`src/rtl/qpsk_pkg.sv`:
```
// qpsk_pkg: definitions shared by the QPSK transmitter (qpsk_tx) and the
// demapper/loopback checker.
//   SYMS_PER_BYTE / BITS_PER_SYM : framing of one character into symbols
//   SYNC_CHAR                    : preamble character (used when
//                                  QPSK_TX_PREAMBLE_EN is defined)
//   tx_state_e                   : transmitter sequencing states
//   map_bit()                    : bit -> signed level (0 -> +amp, 1 -> -amp)
package qpsk_pkg;

  localparam int unsigned SYMS_PER_BYTE = 4;
  localparam int unsigned BITS_PER_SYM  = 2;
  localparam logic [7:0]  SYNC_CHAR     = 8'h7E;

  typedef enum logic {
    TX_IDLE,
    TX_SEND
  } tx_state_e;

  function automatic logic signed [7:0] map_bit(input logic b, input logic signed [7:0] amp);
    return b ? -amp : amp;
  endfunction

endpackage

```
`src/rtl/qpsk_tx_pacer.sv`:
```
// qpsk_tx_pacer: symbol pacing down-counter.
//   clk      in  system clock
//   reset    in  synchronous active-high reset (counter -> 0, expired)
//   load     in  restart the interval: counter <= SYM_PERIOD-1
//   clear    in  force the counter expired (takes priority over load)
//   expired  out counter is zero; a symbol may be emitted this cycle
// The counter decrements to zero and rests there, so with SYM_PERIOD=1 a
// load leaves it expired and strobes can run back-to-back.
module qpsk_tx_pacer #(
  parameter int unsigned SYM_PERIOD = 3
) (
  input  logic clk,
  input  logic reset,
  input  logic load,
  input  logic clear,
  output logic expired
);

  localparam int unsigned    CW     = (SYM_PERIOD > 1) ? $clog2(SYM_PERIOD) : 1;
  localparam logic [CW-1:0]  RELOAD = CW'(SYM_PERIOD - 1);

  logic [CW-1:0] cnt_q, cnt_d;

  always_comb begin
    cnt_d = cnt_q;
    if (clear) begin
      cnt_d = '0;
    end else if (load) begin
      cnt_d = RELOAD;
    end else if (cnt_q != '0) begin
      cnt_d = cnt_q - CW'(1);
    end
  end

  always_ff @(posedge clk) begin
    if (reset) begin
      cnt_q <= '0;
    end else begin
      cnt_q <= cnt_d;
    end
  end

  assign expired = (cnt_q == '0);

endmodule

```
`src/rtl/qpsk_tx.sv`:
```
// qpsk_tx: QPSK transmitter / mapper. Each accepted 8-bit character is sent
// as 4 symbols, LSB pair first; in each pair the low bit drives I and the
// high bit drives Q, bit 0 -> +AMP, bit 1 -> -AMP.
//   clk        in   system clock (posedge)
//   reset      in   synchronous active-high reset; aborts a byte in flight
//   data       in   character to transmit
//   data_valid in   data holds a valid character
//   data_ready out  a character can be accepted this cycle
//   sym_i      out  signed I level (holds while iq_valid=0)
//   sym_q      out  signed Q level (holds while iq_valid=0)
//   iq_valid   out  single-cycle strobe marking a new symbol
//   busy       out  hold register or shifter occupied
// Parameters: AMP (1..127) symbol magnitude, SYM_PERIOD (>=1) cycles
// between strobes.
// Optional: define QPSK_TX_PREAMBLE_EN to send SYNC_CHAR after every reset
// before any data is accepted.
module qpsk_tx
  import qpsk_pkg::*;
#(
  parameter int          AMP        = 100,
  parameter int unsigned SYM_PERIOD = 3
) (
  input  logic       clk,
  input  logic       reset,
  input  logic [7:0] data,
  input  logic       data_valid,
  output logic       data_ready,
  output logic [7:0] sym_i,
  output logic [7:0] sym_q,
  output logic       iq_valid,
  output logic       busy
);

  localparam logic signed [7:0] AMP8     = 8'(AMP);
  localparam logic [1:0]        LAST_SYM = 2'(SYMS_PER_BYTE - 1);

  tx_state_e  state_q, state_d;
  logic [7:0] hold_q, hold_d;
  logic       hold_full_q, hold_full_d;
  logic [7:0] shift_q, shift_d;
  logic [1:0] sym_cnt_q, sym_cnt_d;
  logic [7:0] sym_i_q, sym_i_d;
  logic [7:0] sym_q_q, sym_q_d;
  logic       iq_valid_q, iq_valid_d;
  logic       rdy_en_q;
`ifdef QPSK_TX_PREAMBLE_EN
  logic       pre_q, pre_d;
`endif

  logic accept;
  logic hold_take;
  logic pacer_load;
  logic pacer_clear;
  logic pacer_expired;

  qpsk_tx_pacer #(
    .SYM_PERIOD (SYM_PERIOD)
  ) u_pacer (
    .clk     (clk),
    .reset   (reset),
    .load    (pacer_load),
    .clear   (pacer_clear),
    .expired (pacer_expired)
  );

  // rdy_en_q keeps data_ready low while reset is held.
`ifdef QPSK_TX_PREAMBLE_EN
  assign data_ready = rdy_en_q && !hold_full_q && !pre_q;
`else
  assign data_ready = rdy_en_q && !hold_full_q;
`endif
  assign accept = data_valid && data_ready;
  assign busy   = hold_full_q || (state_q != TX_IDLE);

  always_comb begin
    state_d     = state_q;
    hold_d      = hold_q;
    hold_full_d = hold_full_q;
    shift_d     = shift_q;
    sym_cnt_d   = sym_cnt_q;
    sym_i_d     = sym_i_q;
    sym_q_d     = sym_q_q;
    iq_valid_d  = 1'b0;
    hold_take   = 1'b0;
    pacer_load  = 1'b0;
    pacer_clear = 1'b0;
`ifdef QPSK_TX_PREAMBLE_EN
    pre_d       = pre_q;
`endif

    case (state_q)
      TX_IDLE: begin
`ifdef QPSK_TX_PREAMBLE_EN
        if (pre_q) begin
          shift_d     = SYNC_CHAR;
          sym_cnt_d   = '0;
          pacer_clear = 1'b1;
          state_d     = TX_SEND;
        end else
`endif
        if (hold_full_q) begin
          shift_d     = hold_q;
          hold_take   = 1'b1;
          sym_cnt_d   = '0;
          pacer_clear = 1'b1;
          state_d     = TX_SEND;
        end
      end
      TX_SEND: begin
        if (pacer_expired) begin
          sym_i_d    = map_bit(shift_q[0], AMP8);
          sym_q_d    = map_bit(shift_q[1], AMP8);
          iq_valid_d = 1'b1;
          pacer_load = 1'b1;
          shift_d    = shift_q >> BITS_PER_SYM;
          sym_cnt_d  = sym_cnt_q + 2'd1;
          if (sym_cnt_q == LAST_SYM) begin
`ifdef QPSK_TX_PREAMBLE_EN
            pre_d = 1'b0;
`endif
            // Chain straight into the next byte; sym_cnt wraps to 0 and the
            // pacer keeps running, so the inter-byte gap is SYM_PERIOD.
            if (hold_full_q) begin
              shift_d   = hold_q;
              hold_take = 1'b1;
            end else begin
              state_d = TX_IDLE;
            end
          end
        end
      end
    endcase

    // A new byte may land in hold on the same edge that hold is drained.
    if (accept) begin
      hold_d      = data;
      hold_full_d = 1'b1;
    end else if (hold_take) begin
      hold_full_d = 1'b0;
    end
  end

  always_ff @(posedge clk) begin
    if (reset) begin
      state_q     <= TX_IDLE;
      hold_q      <= '0;
      hold_full_q <= 1'b0;
      shift_q     <= '0;
      sym_cnt_q   <= '0;
      sym_i_q     <= '0;
      sym_q_q     <= '0;
      iq_valid_q  <= 1'b0;
      rdy_en_q    <= 1'b0;
`ifdef QPSK_TX_PREAMBLE_EN
      pre_q       <= 1'b1;
`endif
    end else begin
      state_q     <= state_d;
      hold_q      <= hold_d;
      hold_full_q <= hold_full_d;
      shift_q     <= shift_d;
      sym_cnt_q   <= sym_cnt_d;
      sym_i_q     <= sym_i_d;
      sym_q_q     <= sym_q_d;
      iq_valid_q  <= iq_valid_d;
      rdy_en_q    <= 1'b1;
`ifdef QPSK_TX_PREAMBLE_EN
      pre_q       <= pre_d;
`endif
    end
  end

  assign sym_i    = sym_i_q;
  assign sym_q    = sym_q_q;
  assign iq_valid = iq_valid_q;

endmodule

```
`config.mk`:
```
export PLATFORM = ihp-sg13g2
export DESIGN_NAME = qpsk_tx
export DESIGN_NICKNAME = d
export VERILOG_FILES = /design/src/rtl/qpsk_pkg.sv /design/src/rtl/qpsk_tx_pacer.sv /design/src/rtl/qpsk_tx.sv
export SDC_FILE = /design/constraint.sdc
export NUM_CORES = 1
export LEC_CHECK = 0
export BUFFER_PORTS_ARGS = -buffer_cell sg13g2_buf_2
export CAP_MARGIN = 10
export CORE_MARGIN = 20
export CORE_UTILIZATION = 54
export CTS_CLUSTER_SIZE = 8
export DETAILED_ROUTE_END_ITERATION = 7
export GPL_TIMING_DRIVEN = 0
export PLACE_DENSITY = 0.77
export SLEW_MARGIN = 40
export SYNTH_ARGS = -nofsm -noshare
export SYNTH_HDL_FRONTEND = slang
export SYNTH_SLANG_ARGS = --single-unit
```
`constraint.sdc`:
```
create_clock -name clk -period 1.1 [get_ports clk]
set_input_delay 0.055 -clock clk [delete_from_list [all_inputs] [get_ports clk]]
set_output_delay 0.055 -clock clk [all_outputs]
set_load 0.005 [all_outputs]
```
==> results of run 1 <==
## registers in the layout, summed over array words and instances, names as in the netlist
register       cells
rdy_en_q           1
iq_valid           1
sym_cnt_q          2
shift_q            8
hold_q             8
state_q            1
hold_full_q        1
sym_q              3
sym_i              2
u_pacer.cnt_q      2
## kinds of logic (layout without fill, tap and decap cells)
logic type,after synthesis,in the layout,share of synthesized area
mux,1,1,0.00728
flops,29,29,0.570
compound gates,41,41,0.157
simple gates,51,51,0.173
buf+inv,22,74,0.0873
other cells,2,33,0.00582
## worst max-delay path: stages (launching register included)
cell	delay (ns)
dfrbpq_1	0.26
nor2b_2	0.07
a21o_1	0.13
buf_8	0.09
buf_16	0.07
buf_2	0.11
o21ai_1	0.10
a21oi_1	0.05
## worst paths after layout
kind	to	slack [ns]	start	cells past startpoint
min	hold_q[6]$_SDFFE_PP0P_	0.01	data[6]	3
max	shift_q[3]$_SDFFE_PP0P_	0.09	state_q$_SDFF_PP0_	7
max reg2reg	shift_q[3]$_SDFFE_PP0P_	0.09	state_q$_SDFF_PP0_	7
min reg2reg	shift_q[6]$_SDFFE_PP0P_	0.30	shift_q[6]$_SDFFE_PP0P_	2
## timing repair
| action | 4_1_cts | 5_1_grt |
|---|---|---|
| cloned | 0 | 0 |
| hold buffers | 4 | 2 |
| pin swaps | 0 | 1 |
| resized for setup | 1 | 2 |
| hold endpoints to repair | 4 | 2 |
| setup endpoints to repair | 4 | 5 |
| setup buffers | 0 | 3 |
## metrics by stage
step	power (mW)	setup TNS, ns	hold slack, ns	worst slack (ns)
2_1_floorplan	1.64	0	0.135	0.278
3_3_place_gp	1.69	0	0.226	0.194
3_5_place_dp	1.70	-0.0656	0.230	-0.0304
4_1_cts	2.11	0	0.000794	0.0126
5_1_grt	2.19	-0.00353	0.0131	-0.00353
6_report	2.12	0	0.0106	0.0895
## cells in the final DEF, fill, tap and decap left out, drive strengths merged, types with 3 or more instances in the layout
cell type	instances
a22oi	6
nor2	3
and2	8
nand2	26
dfrbpq	29
tielo	4
tiehi	29
or2	4
dlygate4sd3	6
o21ai	8
a21oi	26
inv	7
nor2b	3
nand3	5
buf	61
## cell type report
type | count | share of cell area
sequential | 29 | 0.443
clock inverter | 3 | 0.00508
buffer | 18 | 0.0604
clock buffer | 9 | 0.0254
inverter | 4 | 0.00734
multi-input combinational | 93 | 0.261
tie | 33 | 0.0745
timing repair buffer | 40 | 0.123
## layer usage
metal / vias up / share of wire / GRT usage
Metal5: - / 0 / 0
Metal4: 0 / 0.014 / 0
Metal3: 12 / 0.42 / 0.0816
Metal2: 512 / 0.57 / 0.162
Metal1: 631 / - / -
## where the power goes
group,switching (mW),total [mW],internal [mW]
Combinational,0.0953,0.193,0.0977
Clock,0.248,0.416,0.168
Sequential,0.0224,1.51,1.49
Total,0.366,2.12,1.75
==> metrics.md, run 1 <==
| Metric | Value |
|---|---|
| Die H | 108 um |
| Max Root-Sink Buffers | 2 |
| PortBufs | 25 |
| Primary FF master, synth | dfrbpq_1 |
| Fin area | 3210 um^2 |
| TritonCTS Buffers | 9 |
| Worst-Skew Late Latency | 0.23 ns |
| DR WL Metal3 | 1880 um |
| Post-Synthesis Cell Area | 2490 um^2 |
| GRT Total Usage | 0.0583 |
| Metal2 wire length | 2570 um |
| Critical Path End Type | register |
| Remaining DRCs | 0 |
| Worst Skew | 0.00892 ns |
| Crit path max fanout | 8 |
| Filler instances | 211 |
| Initial antenna violation count | 0 |
| CORE AREA | 4350 um^2 |
| Top cells by count, synth | dfrbpq_1, a21oi_1, nand2_1, buf_1 |
| Drt wl/cell | 19.7 um |
| Htree depth | 3 |
| Fin crit period | 1.01 ns |
| Tap cells | 0 |
| DIE AREA | 11700 um^2 |
| Ratio of cells with drive above 1 in the final layout | 0.210 |
| WS Path Type | reg2reg |
| Placed insts | 208 |
| # setup viols final | 0 |
| Share of the synthesized area in the top cell type | 0.570 |
| Status | complete, no violations |
| WP data required | 1.21 ns |
| Pwr/cell area | 659 nW/um^2 |
| TritonCTS clock tree | done |
| Area contributors post-synth | dfrbpq_1, a21oi_1, nand2_1 |
| Seq cells post-synth | 29 |
| Final period util | 0.919 |
| Final Hold Fails | 0 |
| DRT iter0 DRCs | 66 |
| Initial Utilization | 0.573 |
| Syn-to-layout area delta | 28.9% |
| Diode count | 0 |
| Metal4 WL | 63 um |
| Peak VDD IR | 4.44 mV |
| Max Clock Freq | 990 MHz |
| CP arrival | 1.12 ns |
| Worst hold path type | in2reg |
| CTS root buf | buf_2 |
| Most common cell in the netlist | dfrbpq_1 |
| Slew Viols, Final | 0 |
| Yosys cell types | 27 |
| Multi-input logic area | 840 um^2 |
| Max-fanout violation count | 0 |
| Leak pwr | 87.6 nW |
| DRT Pass-1 Iters | 4 |
| Nets | 239 |
| DR vias | 1155 |
| Top Ports | 30 |
| Final wirelength | 4510 um |
| Vias per cell | 5.04 |
| Largest net degree at the start of global routing | 9 |
| HPWL after detailed placement | 3300 um |
| Final core occ | 0.739 |
| Sequential share of the synthesized area | 0.570 |
| GP Congestion | 0.507 |
| Vias in the first global route | 1177 |
| Area post-placement | 2990 um^2 |
| Cells after Synth | 146 |
| Worst-Margin Slew | 0.243 ns |
| Clock Sink Count | 29 |
| Layout Cells excl Fill | 229 |
| Clk slew on worst S/H paths | 0.05 ns |
| Post-Syn Area per Cell | 17.1 um^2 |
| Synth area leader | dfrbpq_1 |
| GR Overflow Total | 0 |
| Max Cap Viol | 0 |
| First-pass GRT wire length | 7080 um |
| Rows | 17 |
| CP startpoint kind | register |
| Die width | 108 um |
| Rel. slew slack | 0.903 |
| Syn. warnings | 1 |
| DRT antenna net count | 0 |
| Seq. cell area | 1420 um^2 |
Note: power is estimated with default switching activity, not from simulation.
==> run 2, diff against run 1 <==
--- a/config.mk
+++ b/config.mk
@@ -8,11 +8,11 @@
 export BUFFER_PORTS_ARGS = -buffer_cell sg13g2_buf_2
 export CAP_MARGIN = 10
 export CORE_MARGIN = 20
-export CORE_UTILIZATION = 54
+export CORE_UTILIZATION = 50
 export CTS_CLUSTER_SIZE = 8
 export DETAILED_ROUTE_END_ITERATION = 7
 export GPL_TIMING_DRIVEN = 0
-export PLACE_DENSITY = 0.77
+export PLACE_DENSITY = 0.76
 export SLEW_MARGIN = 40
 export SYNTH_ARGS = -nofsm -noshare
 export SYNTH_HDL_FRONTEND = slang
==> constraint.sdc (replaced) <==
create_clock -name clk -period 1.2 [get_ports clk]
set_input_delay 0.06 -clock clk [delete_from_list [all_inputs] [get_ports clk]]
set_output_delay 0.06 -clock clk [all_outputs]
set_load 0.005 [all_outputs]
==> metrics.md, run 2 (synthesis gave the netlist of run 1 again) <==
| Metric | Value |
|---|---|
| Clock Sink Count | 29 (unchanged) |
| Final Hold Fails | 0 (unchanged) |
| Worst-Margin Slew | 0.247 ns (+0.00367 ns) |
| Seq pwr share | 0.675 (-0.037) |
| Leak pwr | 102 nW (+16%) |
| Fin crit period | 1.07 ns (+0.0563 ns) |
| RSZ-0062 raised after global routing | false |
| Die width | 111 um (+2.5%) |
| Tap cells | 0 (unchanged) |
| Max Root-Sink Buffers | 2 (unchanged) |
| Worst hold path type | in2reg |
| GP Congestion | 0.509 (+0.39%) |
| DRT antenna net count | 0 (unchanged) |
| Max-fanout violation count | 0 (unchanged) |
| Top Ports | 30 (unchanged) |
| WS Path Type | reg2reg |
| Max Cap Viol | 0 (unchanged) |
| Seq. cell area | 1420 um^2 (-0.13%) |
| Ratio of cells with drive above 1 in the final layout | 0.205 (-0.00506) |
| PortBufs | 25 (unchanged) |
| Initial Utilization | 0.554 (-0.0196) |
| Syn-to-layout area delta | 25.8% |
| CP arrival | 1.15 ns (+0.03 ns) |
| HPWL after detailed placement | 3360 um (+1.8%) |
| Internal Dissipation | 1.73 mW (-1.5%) |
| Pwr/cell area | 656 nW/um^2 (-0.56%) |
| Multi-input logic area | 840 um^2 (unchanged) |
| WP data required | 1.29 ns (+0.08 ns) |
| DRT Pass-1 Iters | 4 (unchanged) |
| Clock power share | 0.247 (+0.050) |
| DR vias | 1098 (-4.9%) |
| Slew Viols, Final | 0 (unchanged) |
| Final period util | 0.889 (-0.0297) |
| Post_cts resized | 0 (-1) |
| Filler instances | 223 (+5.7%) |
| GRT Total Usage | 0.0521 (-0.00616) |
| Rows | 17 (unchanged) |
| Max Clock Freq | 937 MHz (-5.3%) |
| Most frequent cells in the layout | dfrbpq_1, tiehi, buf_2 |
| Cts hold-fix bufs | 0 (-4) |
| Remaining DRCs | 0 (unchanged) |
| Drt wl/cell | 19.0 um (-3.6%) |
| TritonCTS Buffers | 9 (unchanged) |
| Vias per cell | 4.99 (-1.0%) |
| Critical Path End Type | register |
| Crit path max fanout | 8 (unchanged) |
| Status | complete, no violations |
| DRT iter0 DRCs | 53 (-20%) |
| Vias in the first global route | 1152 (-2.1%) |
| Initial antenna violation count | 0 (unchanged) |
| # setup viols final | 0 (unchanged) |
| First-pass GRT wire length | 6920 um (-2.3%) |
| Final wirelength | 4180 um (-7.4%) |
| Setup_tns | 0 ns (unchanged) |
| Rel. slew slack | 0.901 (-0.00147) |
| Switching Fraction | 0.161 (-0.0118) |
| Die H | 111 um (+2.5%) |
| DIE AREA | 12200 um^2 (+5.0%) |
| Final core occ | 0.697 (-0.0422) |
| Logic gate share of total power | 0.077 (-0.014) |
| Clk slew on worst S/H paths | 0.03 ns (-0.02 ns) |
| Worst Skew | 0.00463 ns (-0.00430 ns) |
| Switching power | 331 uW (-9.6%) |
| TritonCTS clock tree | done |
| CP startpoint kind | register |
| Diode count | 0 (unchanged) |
| Htree depth | 3 (unchanged) |
| Nets | 230 (-3.8%) |
| Largest net degree at the start of global routing | 9 (unchanged) |
| GR Overflow Total | 0 (unchanged) |
| CORE AREA | 4500 um^2 (+3.5%) |
| Peak VDD IR | 5.63 mV (+27%) |
| CTS root buf | buf_4 |
| Worst-Skew Late Latency | 0.21 ns (-0.02 ns) |
| Postcts setup bufs | 0 (unchanged) |
run 2: changes by cell type in the layout (fill, tap and decap cells not counted), sizes merged:
cell	delta
dlygate4sd3	-6
buf	-3
run 2: path summary, 6_finish.rpt:
check / start / endpoint / slack (ns) / cells past startpoint
setup / recovery: hold_full_q$_SDFFE_PP0P_ / shift_q[3]$_SDFFE_PP0P_ / 0.13 / 7
hold / removal: data[6] / hold_q[6]$_SDFFE_PP0P_ / 0.02 / 3
setup reg to reg: hold_full_q$_SDFFE_PP0P_ / shift_q[3]$_SDFFE_PP0P_ / 0.13 / 7
hold reg to reg: sym_cnt_q[1]$_SDFFE_PP0P_ / sym_cnt_q[1]$_SDFFE_PP0P_ / 0.29 / 2
run 2: final cells by class:
cell class | count | area share
tie cells | 33 | 0.0763
multi-input cells | 93 | 0.268
plain buffers | 18 | 0.0619
inverters | 4 | 0.00752
clock inverters | 3 | 0.00521
flip-flops and latches | 29 | 0.453
clock buffers | 9 | 0.0416
repair buffers | 31 | 0.0868
run 2: stage by stage:
stage	std cells	worst slack [ns]	cell area (um^2)	total power, mW	hold slack (ns)
global placement	202	0.291	2940	1.55	0.231
CTS	220	0.0698	3140	2.07	0.0141
finish	220	0.133	3140	2.06	0.0193
floorplan	177	0.378	2720	1.50	0.140
global route	220	0.0367	3140	2.13	0.0143
detailed placement	208	0.0824	2990	1.56	0.239
run 2: metal layers:
metal | routed length, um | vias to the layer above | track usage
Metal3 | 1810 | 18 | 0.0768
Metal2 | 2320 | 461 | 0.140
Metal4 | 50 | 2 | 0
Metal1 | - | 617 | -
Metal5 | 2 | - | 0
run 2: power groups by stage:
stage	Clock, mW	Sequential, mW	Combinational (mW)
after floorplan	0	1.40	0.105
after global placement	0	1.40	0.147
after detailed placement	0	1.40	0.157
after CTS	0.523	1.39	0.157
after global routing	0.558	1.39	0.180
final	0.509	1.39	0.159
run 2: worst max-delay path, cell delays in order, from the launching register on:
cell and delay, ns:
dfrbpq_1 0.25, nor2b_2 0.17, a21o_1 0.11, buf_8 0.09
buf_16 0.06, buf_2 0.11, o21ai_1 0.07, a21oi_1 0.07
==> run 3, diff against run 2 <==
--- a/config.mk
+++ b/config.mk
@@ -12,6 +12,7 @@
 export CTS_CLUSTER_SIZE = 8
 export DETAILED_ROUTE_END_ITERATION = 7
 export GPL_TIMING_DRIVEN = 0
+export MAX_ROUTING_LAYER = Metal4
 export PLACE_DENSITY = 0.76
 export SLEW_MARGIN = 40
 export SYNTH_ARGS = -nofsm -noshare
==> metrics.md, run 3 (synthesis gave the netlist of run 1 again) <==
| Metric | Value |
|---|---|
| Status | complete, no violations |
| # setup viols final | 0 (unchanged) |
| CORE AREA | 4500 um^2 (unchanged) |
| CP startpoint kind | register |
| CTS root buf | buf_4 |
| Clock Sink Count | 29 (unchanged) |
| GRT Total Usage | 0.0726 (+0.0205) |
| Diode count | 0 (unchanged) |
| Switching power | 329 uW (-0.58%) |
| Clk slew on worst S/H paths | 0.03 ns (about the same) |
| First-pass GRT wire length | 6930 um (+0.20%) |
| Fin crit period | 1.06 ns (-0.00295 ns) |
| Setup_tns | 0 ns (unchanged) |
| Seq pwr share | 0.676 (about the same) |
| Worst hold path type | in2reg |
| Metal4 WL | 80 um (+60%) |
| Crit path max fanout | 8 (unchanged) |
| Largest net degree at the start of global routing | 9 (unchanged) |
| Rows | 17 (unchanged) |
| DRT antenna net count | 0 (unchanged) |
| WS Path Type | reg2reg |
| Hold_ws | 0.0223 ns (+0.00302 ns) |
| WP data required | 1.28 ns (about the same) |
| Vias in the first global route | 1157 (+0.43%) |
| Critical Path End Type | register |
| Internal Dissipation | 1.73 mW (about the same) |
| Most frequent cells in the layout | dfrbpq_1, tiehi, buf_2 |
| DRT Pass-1 Iters | 4 (unchanged) |
| Pwr/cell area | 655 nW/um^2 (about the same) |
| Max Cap Viol | 0 (unchanged) |
| Remaining DRCs | 0 (unchanged) |
| Crit path largest cell delay | 0.24 ns (about the same) |
| RSZ-0062 raised after global routing | false |
| Logic gate share of total power | 0.078 (about the same) |
| GR Overflow Total | 0 (unchanged) |
| Initial antenna violation count | 0 (unchanged) |
| Layout Cells excl Fill | 220 (unchanged) |
| Filler instances | 223 (unchanged) |
| Final wirelength | 4170 um (about the same) |
| Die H | 111 um (unchanged) |
| Final Power | 2.05 mW (about the same) |
| Worst Skew | 0.00530 ns (+0.000674 ns) |
| Vias per cell | 5.08 (+1.8%) |
| Final Hold Fails | 0 (unchanged) |
| Worst-Margin Slew | 0.249 ns (+0.00235 ns) |
| DR WL Metal3 | 1830 um (+1.5%) |
| Leak pwr | 102 nW (unchanged) |
| PortBufs | 25 (unchanged) |
| Seq. cell area | 1420 um^2 (unchanged) |
| Worst-Skew Late Latency | 0.21 ns (about the same) |
| Peak VDD IR | 5.63 mV (about the same) |
| TritonCTS clock tree | done |
| HPWL after detailed placement | 3360 um (unchanged) |
| Slowest cell on the critical path | dfrbpq_1 |
| Ratio of cells with drive above 1 in the final layout | 0.205 (unchanged) |
| DIE AREA | 12200 um^2 (unchanged) |
| Max Clock Freq | 940 MHz (+0.28%) |
| Metal2 wire length | 2260 um (-2.4%) |
| Clock power share | 0.247 (about the same) |
| Switching Fraction | 0.160 (-0.000785) |
| DRT iter0 DRCs | 67 (+26%) |
| Slew Viols, Final | 0 (unchanged) |
| GP Congestion | 0.629 (+24%) |
| Placed insts | 208 (unchanged) |
| Htree depth | 3 (unchanged) |
| Nets | 230 (unchanged) |
| Area post-placement | 2990 um^2 (unchanged) |
| TritonCTS Buffers | 9 (unchanged) |
| Top Ports | 30 (unchanged) |
| Fin area | 3140 um^2 (unchanged) |
| Multi-input logic area | 840 um^2 (unchanged) |
| DR vias | 1118 (+1.8%) |
| Rel. slew slack | 0.901 (-0.000938) |
| Tap cells | 0 (unchanged) |
| Cell Chain, Critical Path | nor2b_2 > a21o_1 > buf_8 > buf_16 > buf_2 > o21ai_1 > a21oi_1 |
| Syn-to-layout area delta | 25.8% (unchanged) |
| Max-fanout violation count | 0 (unchanged) |
| Final period util | 0.887 (-0.00246) |
| Initial Utilization | 0.554 (unchanged) |
| Die width | 111 um (unchanged) |
| Drt wl/cell | 19.0 um (about the same) |
| Cts hold-fix bufs | 0 (unchanged) |
| CP arrival | 1.15 ns (about the same) |
| Max Root-Sink Buffers | 2 (unchanged) |
## run 3: critical path, delay by kind of cell (launching register included)
| family | cells | cell delay (ns) |
|---|---|---|
| simple gates | 1 | 0.17 |
| compound gates | 3 | 0.25 |
| flops | 1 | 0.24 |
| buf+inv | 3 | 0.26 |
## run 3: metrics by stage
stage	utilization	setup WS [ns]
after detailed placement	0.664	0.0824
after global placement	0.654	0.291
after CTS	0.696	0.0698
final	0.697	0.136
after floorplan	-	0.378
after global routing	0.697	0.0358
## run 3: layout make-up
type | count | area share
Clock buffer | 9 | 0.0416
Multi-Input combinational cell | 93 | 0.268
Clock inverter | 3 | 0.00521
Inverter | 4 | 0.00752
Buffer | 18 | 0.0619
Timing Repair Buffer | 31 | 0.0868
Sequential cell | 29 | 0.453
Tie cell | 33 | 0.0763
## run 3: path summary, 6_finish.rpt
check	startpoint	endpoint	slack (ns)	cells after the start
worst max-delay path	hold_full_q$_SDFFE_PP0P_	shift_q[3]$_SDFFE_PP0P_	0.14	7
worst min-delay path	data[7]	hold_q[7]$_SDFFE_PP0P_	0.02	3
worst max register to register	hold_full_q$_SDFFE_PP0P_	shift_q[3]$_SDFFE_PP0P_	0.14	7
worst min register to register	sym_cnt_q[1]$_SDFFE_PP0P_	sym_cnt_q[1]$_SDFFE_PP0P_	0.30	2
## run 3: layer usage
metal   share of wire  vias to the layer above  GRT usage
Metal4          0.019                        0          0
Metal2           0.54                      484      0.135
Metal1              -                      618          -
Metal3           0.44                       16     0.0803
Metal5              0                        -          -
## run 3: repair_timing
item,in CTS,in global routing
hold endpoints to repair,0,0
gates resized for setup,0,1
setup buffers,0,0
endpoints found under the setup margin,0,3
## run 3: power by group through the flow
stage          Sequential [mW]  Combinational (mW)  Clock (mW)
2_1_floorplan             1.40               0.105           0
3_3_place_gp              1.40               0.147           0
3_5_place_dp              1.40               0.157           0
4_1_cts                   1.39               0.157       0.523
5_1_grt                   1.39               0.180       0.559
6_report                  1.39               0.159       0.507
